==> src/rtl/sr_pulse_ctrl.sv <==
// -----------------------------------------------------------------------------
// sr_pulse_ctrl
//
// Drives a gated SR latch with a timed set/reset pulse, then checks the
// latch's Q / Q_prim feedback and reports completion and errors.
//
// Command sequence per accepted command:
//   IDLE -> PULSE (PULSE_W cycles, G=1 with S/R from the captured command)
//        -> SETTLE (SETTLE_W cycles, all drives low)
//        -> CHECK (1 cycle, DONE=1, ERR=1 if feedback disagrees)
//        -> GUARD (GUARD_W cycles, skipped when GUARD_W=0)
//        -> IDLE
//
// Parameters:
//   PULSE_W   cycles S/R and G are held per command    (1..255)
//   SETTLE_W  idle cycles between pulse and check       (1..255)
//   GUARD_W   dead cycles after check before next accept (0..255)
//
// Ports:
//   CLK        sole clock, rising edge
//   RST_N      asynchronous active-low reset
//   CMD_VALID  command request
//   CMD_SET    command value (1 = set latch, 0 = reset latch), captured at accept
//   CMD_READY  high only in IDLE; accept = CMD_VALID & CMD_READY
//   S, R, G    set / reset / enable drives to the gated SR latch
//   Q_FB       latch Q feedback
//   QP_FB      latch Q_prim feedback
//   DONE       one-cycle completion pulse (CHECK cycle)
//   ERR        one-cycle failure pulse, coincident with DONE
//   EXP_Q      last successfully verified latch value
//   ERR_CNT    saturating count of failed checks
//
// All outputs are registered.
// -----------------------------------------------------------------------------
module sr_pulse_ctrl #(
  parameter int unsigned PULSE_W  = 2,
  parameter int unsigned SETTLE_W = 1,
  parameter int unsigned GUARD_W  = 1
) (
  input  logic       CLK,
  input  logic       RST_N,
  input  logic       CMD_VALID,
  input  logic       CMD_SET,
  output logic       CMD_READY,
  output logic       S,
  output logic       R,
  output logic       G,
  input  logic       Q_FB,
  input  logic       QP_FB,
  output logic       DONE,
  output logic       ERR,
  output logic       EXP_Q,
  output logic [7:0] ERR_CNT
);

  typedef enum logic [2:0] {
    ST_IDLE,
    ST_PULSE,
    ST_SETTLE,
    ST_CHECK,
    ST_GUARD
  } state_t;

  localparam logic [7:0] PULSE_LAST  = 8'(PULSE_W - 1);
  localparam logic [7:0] SETTLE_LAST = 8'(SETTLE_W - 1);
  localparam logic [7:0] GUARD_LAST  = (GUARD_W == 0) ? 8'd0 : 8'(GUARD_W - 1);
  localparam logic       NO_GUARD    = (GUARD_W == 0);

  state_t     state, nxt;
  logic [7:0] cnt, cnt_n;
  logic       cap, cap_n;
  logic       pass_q, pass_n;
  logic       chk_pass;

  logic       ready_n, s_n, r_n, g_n, done_n, err_n, expq_n;
  logic [7:0] errcnt_n;

  // Equal Q/Q_prim can never satisfy both terms, so it always fails.
  assign chk_pass = (Q_FB == cap) && (QP_FB == ~cap);

  always_comb begin
    nxt      = state;
    cnt_n    = cnt + 8'd1;
    cap_n    = cap;
    pass_n   = 1'b0;
    done_n   = 1'b0;
    err_n    = 1'b0;
    expq_n   = EXP_Q;
    errcnt_n = ERR_CNT;

    case (state)
      ST_IDLE: begin
        cnt_n = '0;
        if (CMD_READY && CMD_VALID) begin
          nxt   = ST_PULSE;
          cap_n = CMD_SET;
        end
      end
      ST_PULSE: begin
        if (cnt == PULSE_LAST) begin
          nxt   = ST_SETTLE;
          cnt_n = '0;
        end
      end
      ST_SETTLE: begin
        // Feedback is registered on the edge that enters CHECK, so DONE/ERR
        // appear as registered outputs during the CHECK cycle itself.
        if (cnt == SETTLE_LAST) begin
          nxt    = ST_CHECK;
          cnt_n  = '0;
          done_n = 1'b1;
          err_n  = ~chk_pass;
          pass_n = chk_pass;
          if (!chk_pass && (ERR_CNT != '1)) begin
            errcnt_n = ERR_CNT + 8'd1;
          end
        end
      end
      ST_CHECK: begin
        cnt_n = '0;
        nxt   = NO_GUARD ? ST_IDLE : ST_GUARD;
        if (pass_q) begin
          expq_n = cap;
        end
      end
      ST_GUARD: begin
        if (cnt == GUARD_LAST) begin
          nxt   = ST_IDLE;
          cnt_n = '0;
        end
      end
      default: begin
        nxt   = ST_IDLE;
        cnt_n = '0;
      end
    endcase

    // Drives derive from the next state, so S and R are mutually exclusive
    // by construction and fall together with G when PULSE is left.
    g_n     = (nxt == ST_PULSE);
    s_n     = g_n & cap_n;
    r_n     = g_n & ~cap_n;
    ready_n = (nxt == ST_IDLE);
  end

  always_ff @(posedge CLK or negedge RST_N) begin
    if (!RST_N) begin
      state     <= ST_IDLE;
      cnt       <= '0;
      cap       <= 1'b0;
      pass_q    <= 1'b0;
      CMD_READY <= 1'b0;
      S         <= 1'b0;
      R         <= 1'b0;
      G         <= 1'b0;
      DONE      <= 1'b0;
      ERR       <= 1'b0;
      EXP_Q     <= 1'b0;
      ERR_CNT   <= '0;
    end else begin
      state     <= nxt;
      cnt       <= cnt_n;
      cap       <= cap_n;
      pass_q    <= pass_n;
      CMD_READY <= ready_n;
      S         <= s_n;
      R         <= r_n;
      G         <= g_n;
      DONE      <= done_n;
      ERR       <= err_n;
      EXP_Q     <= expq_n;
      ERR_CNT   <= errcnt_n;
    end
  end

endmodule

==> config.mk <==
export PLATFORM = asap7
export DESIGN_NAME = sr_pulse_ctrl
export DESIGN_NICKNAME = d
export VERILOG_FILES = /design/src/rtl/sr_pulse_ctrl.sv
export SDC_FILE = /design/constraint.sdc
export NUM_CORES = 1
export LEC_CHECK = 0
export ABC_AREA = 1
export ABC_CLOCK_PERIOD_IN_PS = 260
export BUFFER_PORTS_ARGS = -buffer_cell BUFx4_ASAP7_75t_R
export CELL_PAD_IN_SITES_DETAIL_PLACEMENT = 0
export CELL_PAD_IN_SITES_GLOBAL_PLACEMENT = 1
export CORE_UTILIZATION = 45
export CORNER = BC
export DETAILED_ROUTE_END_ITERATION = 16
export PLACE_DENSITY = 0.89
export SYNTH_ARGS = -nofsm -noshare
export SYNTH_HDL_FRONTEND = slang
export SYNTH_SLANG_ARGS = --single-unit
==> constraint.sdc <==
# times in ps, capacitances in fF
create_clock -name CLK -period 260 [get_ports CLK]
set_input_delay 39 -clock CLK [delete_from_list [all_inputs] [get_ports CLK]]
set_output_delay 39 -clock CLK [all_outputs]
set_load 10 [all_outputs]
[Word-level counts from Yosys, hierarchy flattened]
Index checks and enable logic that the tools add are counted.
Word-level totals
  input port bits: 6
  bits in read-only memories: 0
  memories kept: 0
  logic and storage cells: 54
  output and inout bits: 15
  RAM bits: 0
  bits in registers: 28
  latch bits: 0
Operators by class
  shift operators: 0
  multiply operators: 0
  muxes and demuxes: 16
  reduce and logical (&&, ||, !) cells: 10
  equality and inequality tests: 9
  bitwise gates (word level): 5
  add/subtract/negate cells: 2
  $lt $le $gt $ge: 0
  divide/modulo/power cells: 0
Operator list (number)
  8-bit by 1-bit adder with 8-bit output, second input constant: 2
  8-bit two-way mux: 2
  8-bit one-hot mux with 2 select lines: 1
  3-bit one-hot mux with 5 select lines: 1
  3-bit two-way mux: 4
  8-bit by 1-bit equality test with 1-bit output, second input constant: 1
  8-bit zero test: 1
  1-bit two-way mux: 8
  8-bit inequality test, second input constant: 1
  3-bit by 1-bit equality test with 1-bit output, second input constant: 2
  3-bit by 2-bit equality test with 1-bit output, second input constant: 2
  3-bit zero test: 2
  3-bit equality test, second input constant: 1
  1-bit logical AND: 3
  1-bit inverter: 3
  3-bit AND reduction: 1
  1-bit AND: 2
  1-bit equality test: 2
  2-bit AND reduction: 1
  2-bit OR reduction: 1
  1-bit zero test: 1

[Logic depth before layout (Yosys ltp)]
Gate-level depths: netlist (run 1).
  depth in word-level cells: 6
  mapped depth: 7
  gate-level depth less buffers: 7

[Worst setup path before layout (run 1)]
Ideal clock, no wire load.
  kind: register to register
  from: reg ERR_CNT[3]
  to: reg ERR_CNT[6]
  required time: 244.7 ps
  slack: 62.8 ps
  period minus slack after synthesis: 197.2 ps
  stages on the path, launching flop included: 7
  arrival: 181.9 ps
  setup time: 15.3 ps
  buffers on the path: 0
  cell sequence: DFFASRHQNx1 -> INVx1 -> NAND2x1 -> NOR2x1 -> NAND2x1 -> XOR2x2 -> OAI21x1
Between the ends
  word-level cells in the longest chain between the ends: 3
  elaborated cells on any way between the ends: 4
  those cells by class: 1 x add/sub; 1 x eq/ne; 2 x reduce/logical
RTL lines
  start: declaration: RTL line 53  | output logic [7:0] ERR_CNT
  start signal: assignment: RTL line 172  | ERR_CNT <= errcnt_n;
  parallel branches: the longest is 3 deep, another holds 8-bit by 1-bit adder with 8-bit output
Several ways; the timed one is not identified.
A chain may end at the register's enable or synchronous reset.

[Final worst setup path (run 1)]
  from: reg cnt[6]
  to: reg ERR_CNT[5]
Between the ends
  word-level cells in the longest chain between the ends: 2
RTL lines
  start: declaration: RTL line 70  | logic [7:0] cnt, cnt_n;
  start signal: assignment: RTL line 162  | cnt <= cnt_n;
  8-bit zero test: RTL line 108  | if (cnt == SETTLE_LAST) begin
  3-bit AND reduction (no line)
Every way passes these cells.

==> results of run 1 <==
-- per-stage QoR --
stage          total power, mW  area (um2)  hold slack [ps]  util, %  std cells
5_1_grt                 0.6971       28.05            2.327    56.49        263
6_report                0.6713       28.05            4.437    56.49        263
3_3_place_gp            0.5964       27.66            48.06    55.70        259
2_1_floorplan           0.5302       24.10            22.10        -        187
3_5_place_dp            0.5981       27.66            48.57    55.70        259
4_1_cts                 0.6758       28.05            5.279    56.49        263
-- worst paths after layout --
check                      slack [ps]  cells after the start         end
min in group CLK                   27                      5         cap
hold / removal                      4                      1      cnt[3]
setup reg to reg                   67                      7  ERR_CNT[5]
setup / recovery                   67                      7  ERR_CNT[5]
hold reg to reg                    49                      2       EXP_Q
max in group asynchronous         240                      1  ERR_CNT[5]
-- power by group through the flow --
stage          combinational [mW]  sequential (mW)  clock, mW
4_1_cts                     0.385            0.210     0.0811
3_3_place_gp                0.383            0.213          0
6_report                    0.382            0.210     0.0797
5_1_grt                     0.400            0.212     0.0850
2_1_floorplan               0.319            0.211          0
3_5_place_dp                0.384            0.214          0
-- per-layer routing --
layer,GRT usage (%),vias to the layer above
M1,-,562
M2,12.39,766
M3,9.345,48
M4,1.820,8
M5,1.201,0
M6,0,0
M7,0,-
-- worst max-delay path, stage by stage, from the launching register on --
cell	delay, ps
DFFASRHQNx1	64
NAND2x2	16
NOR2x2	13
NAND2x2	23
NOR2x2	15
NAND2x2	21
NOR2x2	13
OAI21x1	10
-- area by class of cell --
class                   instances  area (um2)
repair buffers                 20       2.041
tie cells                      28       1.225
clock buffers                   4      0.3937
fillers                       279       21.61
well taps                      52       1.516
inverters                      37       1.677
flip-flops and latches         28       10.61
multi-input cells              94       10.59
-- logic make-up after synthesis --
family                    count (synthesis)  synth area share [%]
DFF                                      28                 46.31
other                                     1                0.1908
xor gates and xnor gates                  5                 3.499
AOI/OAI and AO/OA                        28                 13.80
and+or+nand+nor                          61                 28.88
buffers and inverters                    37                 7.316
-- cell usage after synthesis --
library cell / instances / area (um2)
NOR2x1: 15 / 1.312
OR3x1: 1 / 0.08748
INVx1: 35 / 1.531
NAND2x2: 5 / 0.7290
INVx4: 1 / 0.08748
AND2x2: 4 / 0.3499
NAND2x1: 17 / 1.487
NOR3x2: 1 / 0.2916
AND3x1: 5 / 0.4374
NAND3x1: 3 / 0.4811
XOR2x2: 3 / 0.4811
AO21x2: 1 / 0.1021
TIEHIx1: 1 / 0.04374
AND4x1: 2 / 0.2041
AOI21x1: 8 / 0.9331
INVx2: 1 / 0.05832
NOR2x2: 3 / 0.4374
NOR3x1: 5 / 0.8019
AO21x1: 3 / 0.2624
OAI21x1: 15 / 1.750
OA211x2: 1 / 0.1166
XNOR2x2: 2 / 0.3208
DFFASRHQNx1: 28 / 10.61
==> impl_metrics.toml, run 1 <==
[final_layout]
final_cell_mix = "INVx1, DFFASRHQNx1, TIEHIx1, BUFx4, NAND2x1"
fin_nets = 218
diodes = 0
largestRegisters = "ERR_CNT (8), cnt (8), state (3)"
area_delta_synth_final_pct = 22.39
drive_above_1_share_pct = 21.80
final_common_cell = "INVx1"

[detailed_routing]
dr_wl_m3_um = 153
vias = 1384
wirelength_m2_um = 139
drt_wl_total_um = 321
dr_wl_m4_um = 23
wl_per_cell_um = 1.221
drc = 0
detail-route-antenna-nets = 0
routed.top_layer = "M5"
viasPerCell = 5.262
first_pass_iters = 2
drtIter0Drc = 19

[sta]
max_freq_mhz = 5176
setup_viol = 0
tightestPinTransition_ps = 58.79
finalCritPeriodShare_pct = 74.31
finClkSkew_ps = 3.984
final.min_clock_period_ps = 193.2
final_max_slew_viol_count = 0
fin_setup_tns_ps = 0
hold_viol = 0
rsz0062_at_grt = "false"
maxSlewHeadroom_pct = 81.63
layout_setup_ws_ps = 66.79

[synthesis]
synth_seq_cells = 28
synthCells = 160
synth-seq-area-share_pct = 46.31
netlist-cell-type-count = 23
synth.avg_cell_area_um2 = 0.1433
syn_area_um2 = 22.92
synth_warnings = 1

[floorplanning]
rows = 26
pin_count = 21
die_h_um = 9.136
dieArea_um2 = 83.47
die_w_um = 9.136
coreArea_um2 = 49.66
initial_core_util_pct = 46.15

[worst_setup_path]
startpoint = "cnt[6]"
cp_max_fo = 6
worstPathRequired_ps = 284
crit-reg2reg-launch = "cnt[6]"
worst_ep_arrival_time_ps = 217
end_kind = "flip-flop"
crit_path_start_kind = "flip-flop"
path_class = "reg -> reg"

[clocking]
hold_buffers = 0
clk_path_buf_depth = 2
cts.sinks = 28
cts_max_level = 1
cts.repair.resized = 0
numCtsBuffers = 3
cts_root_buf = "BUFx2"
clkTransAtPathRegs_ps = 33
cts_setup_buffers = 0
cts_tree = "built"
insertion_delay_ps = 37

[power]
clkPwrFrac_pct = 11.9
p_sw_mw = 0.3369
p_per_area_nw_per_um2 = 23930
total_leakage_power_nw = 12.83
peakVddDrop_mv = 5.268
internal_power_mw = 0.3343
p_sw_share_pct = 50.19
combinationalPowerShare_pct = 56.9
p_seq_share_pct = 31.3

[global_route]
grt_pass1_wl_um = 570
grt_max_degree = 29
globalRouteOverflowTotal = 0
track_usage_pct = 5.061
grt_pass1_vias = 1324

[placed_design]
dp_hpwl_um = 252.7
portBuffers = 20
dp_slack_ps = 73.89
place.gp.congestion = 0.5093

[job]
maxCapViolations = 0

[run_status]
status = "completed"

[worst_hold_path]
hold_path.class = "in -> async"
Power figures use the tool's default switching activity.
==> inputs of run 2 (changes only) <==
- ABC_CLOCK_PERIOD_IN_PS: 260 -> 167
- CORE_UTILIZATION: 45 -> 42
- PLACE_DENSITY: 0.89 -> 0.88
- clock period: 260 -> 167 ps (I/O delays scaled with it)
==> run 2 against run 1 <==
Against the previous run: the run now ends with negative setup slack unresolved; register-to-register slack lost 71 ps; non-clock buffer count rose by 33; cell area increased by 13%; combinational power increased by 94%; maximum frequency grew 13%; final cell count rose by 13%; critical path depth stayed put; clock-buffer cell count did not move; core utilization increased by 2.5 points; die area up 5.6%; sequential power rose by 54%; first-iteration DRC count shrank 5.3%; critical endpoint is now ERR_CNT[6].
==> impl_metrics.toml, run 2 (synthesis gave the netlist of run 1 again) <==
[power]
total_leakage_power_nw = 17.13
p_per_area_nw_per_um2 = 37700
peakVddDrop_mv = 8.772

[final_layout]
seqCellArea_um2 = 10.61
largestRegisters = "ERR_CNT (8), cnt (8), state (3)"
fillers = 291
area_delta_synth_final_pct = 37.72
final_common_cell = "BUFx3"
postLayoutCellArea_um2 = 31.57
final_cell_mix = "BUFx3, DFFASRHQNx1, TIEHIx1, INVx1, BUFx4"
diodes = 0
drive_above_1_share_pct = 36.89
multi_input_area_um2 = 10.89
fin_nets = 251

[worst_setup_path]
worst_ep_arrival_time_ps = 198
end_kind = "flip-flop"
path_class = "reg -> reg"
worstPathRequired_ps = 194
cpLargestDelayFamily = "simple AND/OR/NAND/NOR gates"
r2r_slack_ps = -4
crit-reg2reg-launch = "ERR_CNT[0]"
timing.rr.end = "ERR_CNT[6]"
crit_slowest_cell = "DFFASRHQNx1"
cp_max_fo = 3
cpMostUsedCell = "NAND2x1"
r2r_cells = 7
path_buf_inv = 1
cp_slowest_stage_delay_ps = 48
path_cells = "BUFx3, NOR3x1, NAND2x1, NOR2x1, NAND2x1, XOR2x2, OAI21x1"
crit_path_start_kind = "flip-flop"

[detailed_routing]
dr_wl_m3_um = 182
first_pass_iters = 2
wl_per_cell_um = 1.208
viasPerCell = 5.164
vias = 1539
detail-route-antenna-nets = 0
dr_wl_m4_um = 20
routed.top_layer = "M5"
wirelength_m2_um = 150
drc = 0
drtIter0Drc = 18
drt_wl_total_um = 360

[clocking]
cts_max_level = 1
insertion_delay_ps = 38
clkTransAtPathRegs_ps = 34
cts.sinks = 28
cts_tree = "built"
numCtsBuffers = 3
cts_root_buf = "BUFx2"
clk_path_buf_depth = 2

[placed_design]
place.gp.congestion = 0.4843
placed_area_um2 = 29.51
dp_hpwl_um = 285.8
portBuffers = 20

[global_route]
track_usage_pct = 5.489
grt_max_degree = 29
grt_pass1_vias = 1494
grt_pass1_wl_um = 638
globalRouteOverflowTotal = 0

[sta]
final_max_slew_viol_count = 0
tightestPinTransition_ps = 50.24
maxSlewHeadroom_pct = 84.30
final.min_clock_period_ps = 171.3
rsz0062_at_grt = "true"
timing.hold.ws_ps = 0.7365
finClkSkew_ps = 3.565
max_freq_mhz = 5837
hold_viol = 0
fin_setup_tns_ps = -15.18
layout_setup_ws_ps = -4.315
setup_viol = 7
finalCritPeriodShare_pct = 102.6

[floorplanning]
die_h_um = 9.387
pin_count = 21
die_w_um = 9.387
dieArea_um2 = 88.12
coreArea_um2 = 53.54
initial_core_util_pct = 42.81
rows = 27

[job]
maxCapViolations = 0

[run_status]
violations = "negative setup slack"
status = "finished, violations left"

[worst_hold_path]
hold_path.class = "in -> async"
## run 2: worst max-delay path by stage
stage               start    endpoint  cells after the start
2_1_floorplan      cnt[6]  ERR_CNT[0]                      7
5_1_grt        ERR_CNT[0]  ERR_CNT[0]                      8
3_5_place_dp     state[1]  ERR_CNT[7]                      7
6_report       ERR_CNT[0]  ERR_CNT[6]                      7
3_3_place_gp       cnt[1]  ERR_CNT[5]                      7
4_1_cts        ERR_CNT[0]  ERR_CNT[0]                      8
## run 2: report_power, final
group / total (mW) / switching, mW / internal [mW]
clock: 0.126 / 0.0745 / 0.0518
sequential: 0.324 / 0.0462 / 0.278
combinational: 0.740 / 0.445 / 0.294
## run 2: worst register-to-register path, delay by kind of cell (launching register included)
kind	cells	stage delay [ps]
and+or+nand+nor	4	63
DFF	1	48
xor gates and xnor gates	1	24
buffers and inverters	1	16
AOI/OAI and AO/OA	1	8
## run 2: per-stage QoR
stage / power [mW] / utilization [%] / std cells / worst slack [ps]
floorplan: 0.8281 / - / 187 / -7.170
global placement: 1.012 / 55.12 / 281 / 1.301
detailed placement: 1.016 / 55.12 / 281 / -0.4681
CTS: 1.172 / 58.03 / 294 / -6.780
global route: 1.235 / 58.96 / 298 / -11.53
finish: 1.190 / 58.96 / 298 / -4.315
## run 2: final cells by class
type	count	area share, %
Multi-Input combinational cell	94	34.50
Sequential cell	28	33.63
Timing Repair Buffer	53	15.98
Inverter	37	5.774
Tap cell	54	4.988
Tie cell	28	3.880
Clock buffer	4	1.247
## run 2: metal layers
layer	up-vias	GRT usage, %
M1	627	-
M2	858	13.09
M3	44	11.08
M4	10	1.025
M5	0	1.461
M6	0	0
M7	-	0
## run 2: repair_timing
item                                   4_1_cts  5_1_grt
resized for setup                           11        6
setup endpoints to repair                   17       21
endpoints found under the hold margin       28        0
setup buffers                                8        4
pin swaps                                    9        5
hold buffers                                 1        0
==> inputs of run 3 (changes only) <==
- CORE_ASPECT_RATIO: default -> 0.6
==> run 3 against run 2 <==
Against the previous run: the flow finishes with violations (negative hold slack, negative setup slack); worst hold slack worse by 1.4 ps; wire length up 6.7%; clock power down 15%; register-to-register slack about the same; clock-buffer cell count down 1; total power down 0.30%; global-route usage about the same; largest power group unchanged; highest routed layer unchanged.
==> impl_metrics.toml, run 3 (synthesis gave the netlist of run 1 again) <==
[detailed_routing]
drt_wl_total_um = 384
viasPerCell = 5.457
wl_per_cell_um = 1.329
drc = 0
first_pass_iters = 2
drtIter0Drc = 24
vias = 1577
detail-route-antenna-nets = 0

[floorplanning]
pin_count = 21
initial_core_util_pct = 44.66
rows = 20
dieArea_um2 = 89.08
die_h_um = 7.722
coreArea_um2 = 51.32
die_w_um = 11.54

[worst_setup_path]
cpLargestDelayFamily = "flip-flops"
crit_path_start_kind = "flip-flop"
r2r_slack_ps = -5
path_buf_inv = 1
crit_slowest_cell = "DFFASRHQNx1"
worstPathRequired_ps = 193
cp_max_fo = 4
cp_slowest_stage_delay_ps = 55
worst_ep_arrival_time_ps = 198
path_class = "reg -> reg"
cpMostUsedCell = "AOI21x1"
end_kind = "flip-flop"
path_cells = "NAND2x1, NOR2x1, NAND2x2, BUFx3, AOI21x1, AOI21x1"

[sta]
finalCritPeriodShare_pct = 103.1
max_freq_mhz = 5805
tightestPinTransition_ps = 60.73
layout_setup_ws_ps = -5.253
final.min_clock_period_ps = 172.3
finClkSkew_ps = 4.549
setup_viol = 12
timing.hold.ws_ps = -0.6642
final_max_slew_viol_count = 0
maxSlewHeadroom_pct = 81.02
rsz0062_at_grt = "true"
hold_viol = 4

[placed_design]
place.gp.congestion = 0.5269
portBuffers = 20
dp_slack_ps = -0.9960
dp_hpwl_um = 303.4
placed_area_um2 = 29.19

[run_status]
status = "finished, violations left"
violations = "negative hold slack, negative setup slack"

[global_route]
track_usage_pct = 5.533
grt_max_degree = 29
m2_usage_pct = 14.49
grt_pass1_wl_um = 637
grt_pass1_vias = 1415
use_m4_pct = 2.092
grtUsagem3_pct = 9.942
globalRouteOverflowTotal = 0
grt.busiest_layer = "M2"

[power]
peakVddDrop_mv = 12.81
total_leakage_power_nw = 17.66
p_per_area_nw_per_um2 = 37910

[final_layout]
multi_input_area_um2 = 10.66
largestRegisters = "ERR_CNT (8), cnt (8), state (3)"
final_cell_mix = "BUFx3, DFFASRHQNx1, TIEHIx1, INVx1, BUFx4"
seqCellArea_um2 = 10.61
drive_above_1_share_pct = 37.35
postLayoutCellArea_um2 = 31.30
fillers = 295
final_common_cell = "BUFx3"
area_delta_synth_final_pct = 36.58
diodes = 0
fin_nets = 256

[worst_hold_path]
hold_path.class = "in -> async"

[clocking]
cts.sinks = 28
insertion_delay_ps = 39
clk_path_buf_depth = 2
cts_root_buf = "BUFx2"
cts_tree = "built"
clkTransAtPathRegs_ps = 36
numCtsBuffers = 3
cts_max_level = 1

[job]
maxCapViolations = 0
-- run 3: cell count changes in the layout (fill, tap and decap cells not counted) --
cell    delta
AND3x2     +1
AND3x4     -1
BUFx3      +4
BUFx4f     +1
BUFx8      -1
INVx1      +1
INVx2      -2
INVx3      +1
INVx4      +1
NOR3x1     +1
NOR3x2     -1
-- run 3: stage by stage --
stage / total power [mW] / cells / hold slack [ps] / TNS, ps / util [%]
after floorplan: 0.8281 / 187 / 8.147 / -49.78 / -
after global placement: 1.013 / 268 / 34.94 / 0 / 56.88
after detailed placement: 1.017 / 268 / 34.92 / -2.732 / 56.88
after CTS: 1.158 / 281 / 0.2495 / -35.24 / 59.23
after global routing: 1.226 / 289 / 0.1476 / -121.1 / 60.99
final: 1.187 / 289 / -0.6642 / -34.95 / 60.99
-- run 3: layout make-up --
| type | count | share of cell area [%] |
|---|---|---|
| repair buffers | 58 | 17.61 |
| clock buffers | 3 | 0.6986 |
| well taps | 40 | 3.726 |
| clock inverters | 1 | 0.2329 |
| multi-input cells | 94 | 34.05 |
| inverters | 37 | 5.869 |
| flip-flops and latches | 28 | 33.91 |
| tie cells | 28 | 3.912 |
-- run 3: final timing paths --
kind,end,depth (start not counted),from
worst min register to register,EXP_Q,2,EXP_Q
worst max register to register,cnt[7],6,cnt[0]
worst min-delay path,G,2,RST_N
max in group asynchronous,cnt[2],2,RST_N
worst max-delay path,cnt[7],6,cnt[0]
min in group CLK,cap,5,CMD_SET
-- run 3: metal layers --
| layer | wire length (um) | up-vias | part of all wire, % |
|---|---|---|---|
| M7 | 0 | - | 0 |
| M6 | 0 | 0 | 0 |
| M5 | 5 | 0 | 1.3 |
| M4 | 33 | 8 | 8.6 |
| M3 | 165 | 65 | 43 |
| M2 | 180 | 866 | 47 |
| M1 | - | 638 | - |
-- run 3: power by group --
part / leakage (nW) / total (mW) / internal, mW / switching, mW
Sequential: 2.94 / 0.321 / 0.278 / 0.0427
Combinational: 14.5 / 0.759 / 0.304 / 0.455
Clock: 0.179 / 0.107 / 0.0284 / 0.0783
-- run 3: what timing repair did --
item	CTS	global route
setup buffers	8	8
pin swaps	14	15
hold buffers	1	0
gates resized for setup	8	7
cloned	0	0
endpoints found under the hold margin	28	0
setup endpoints to repair	18	21
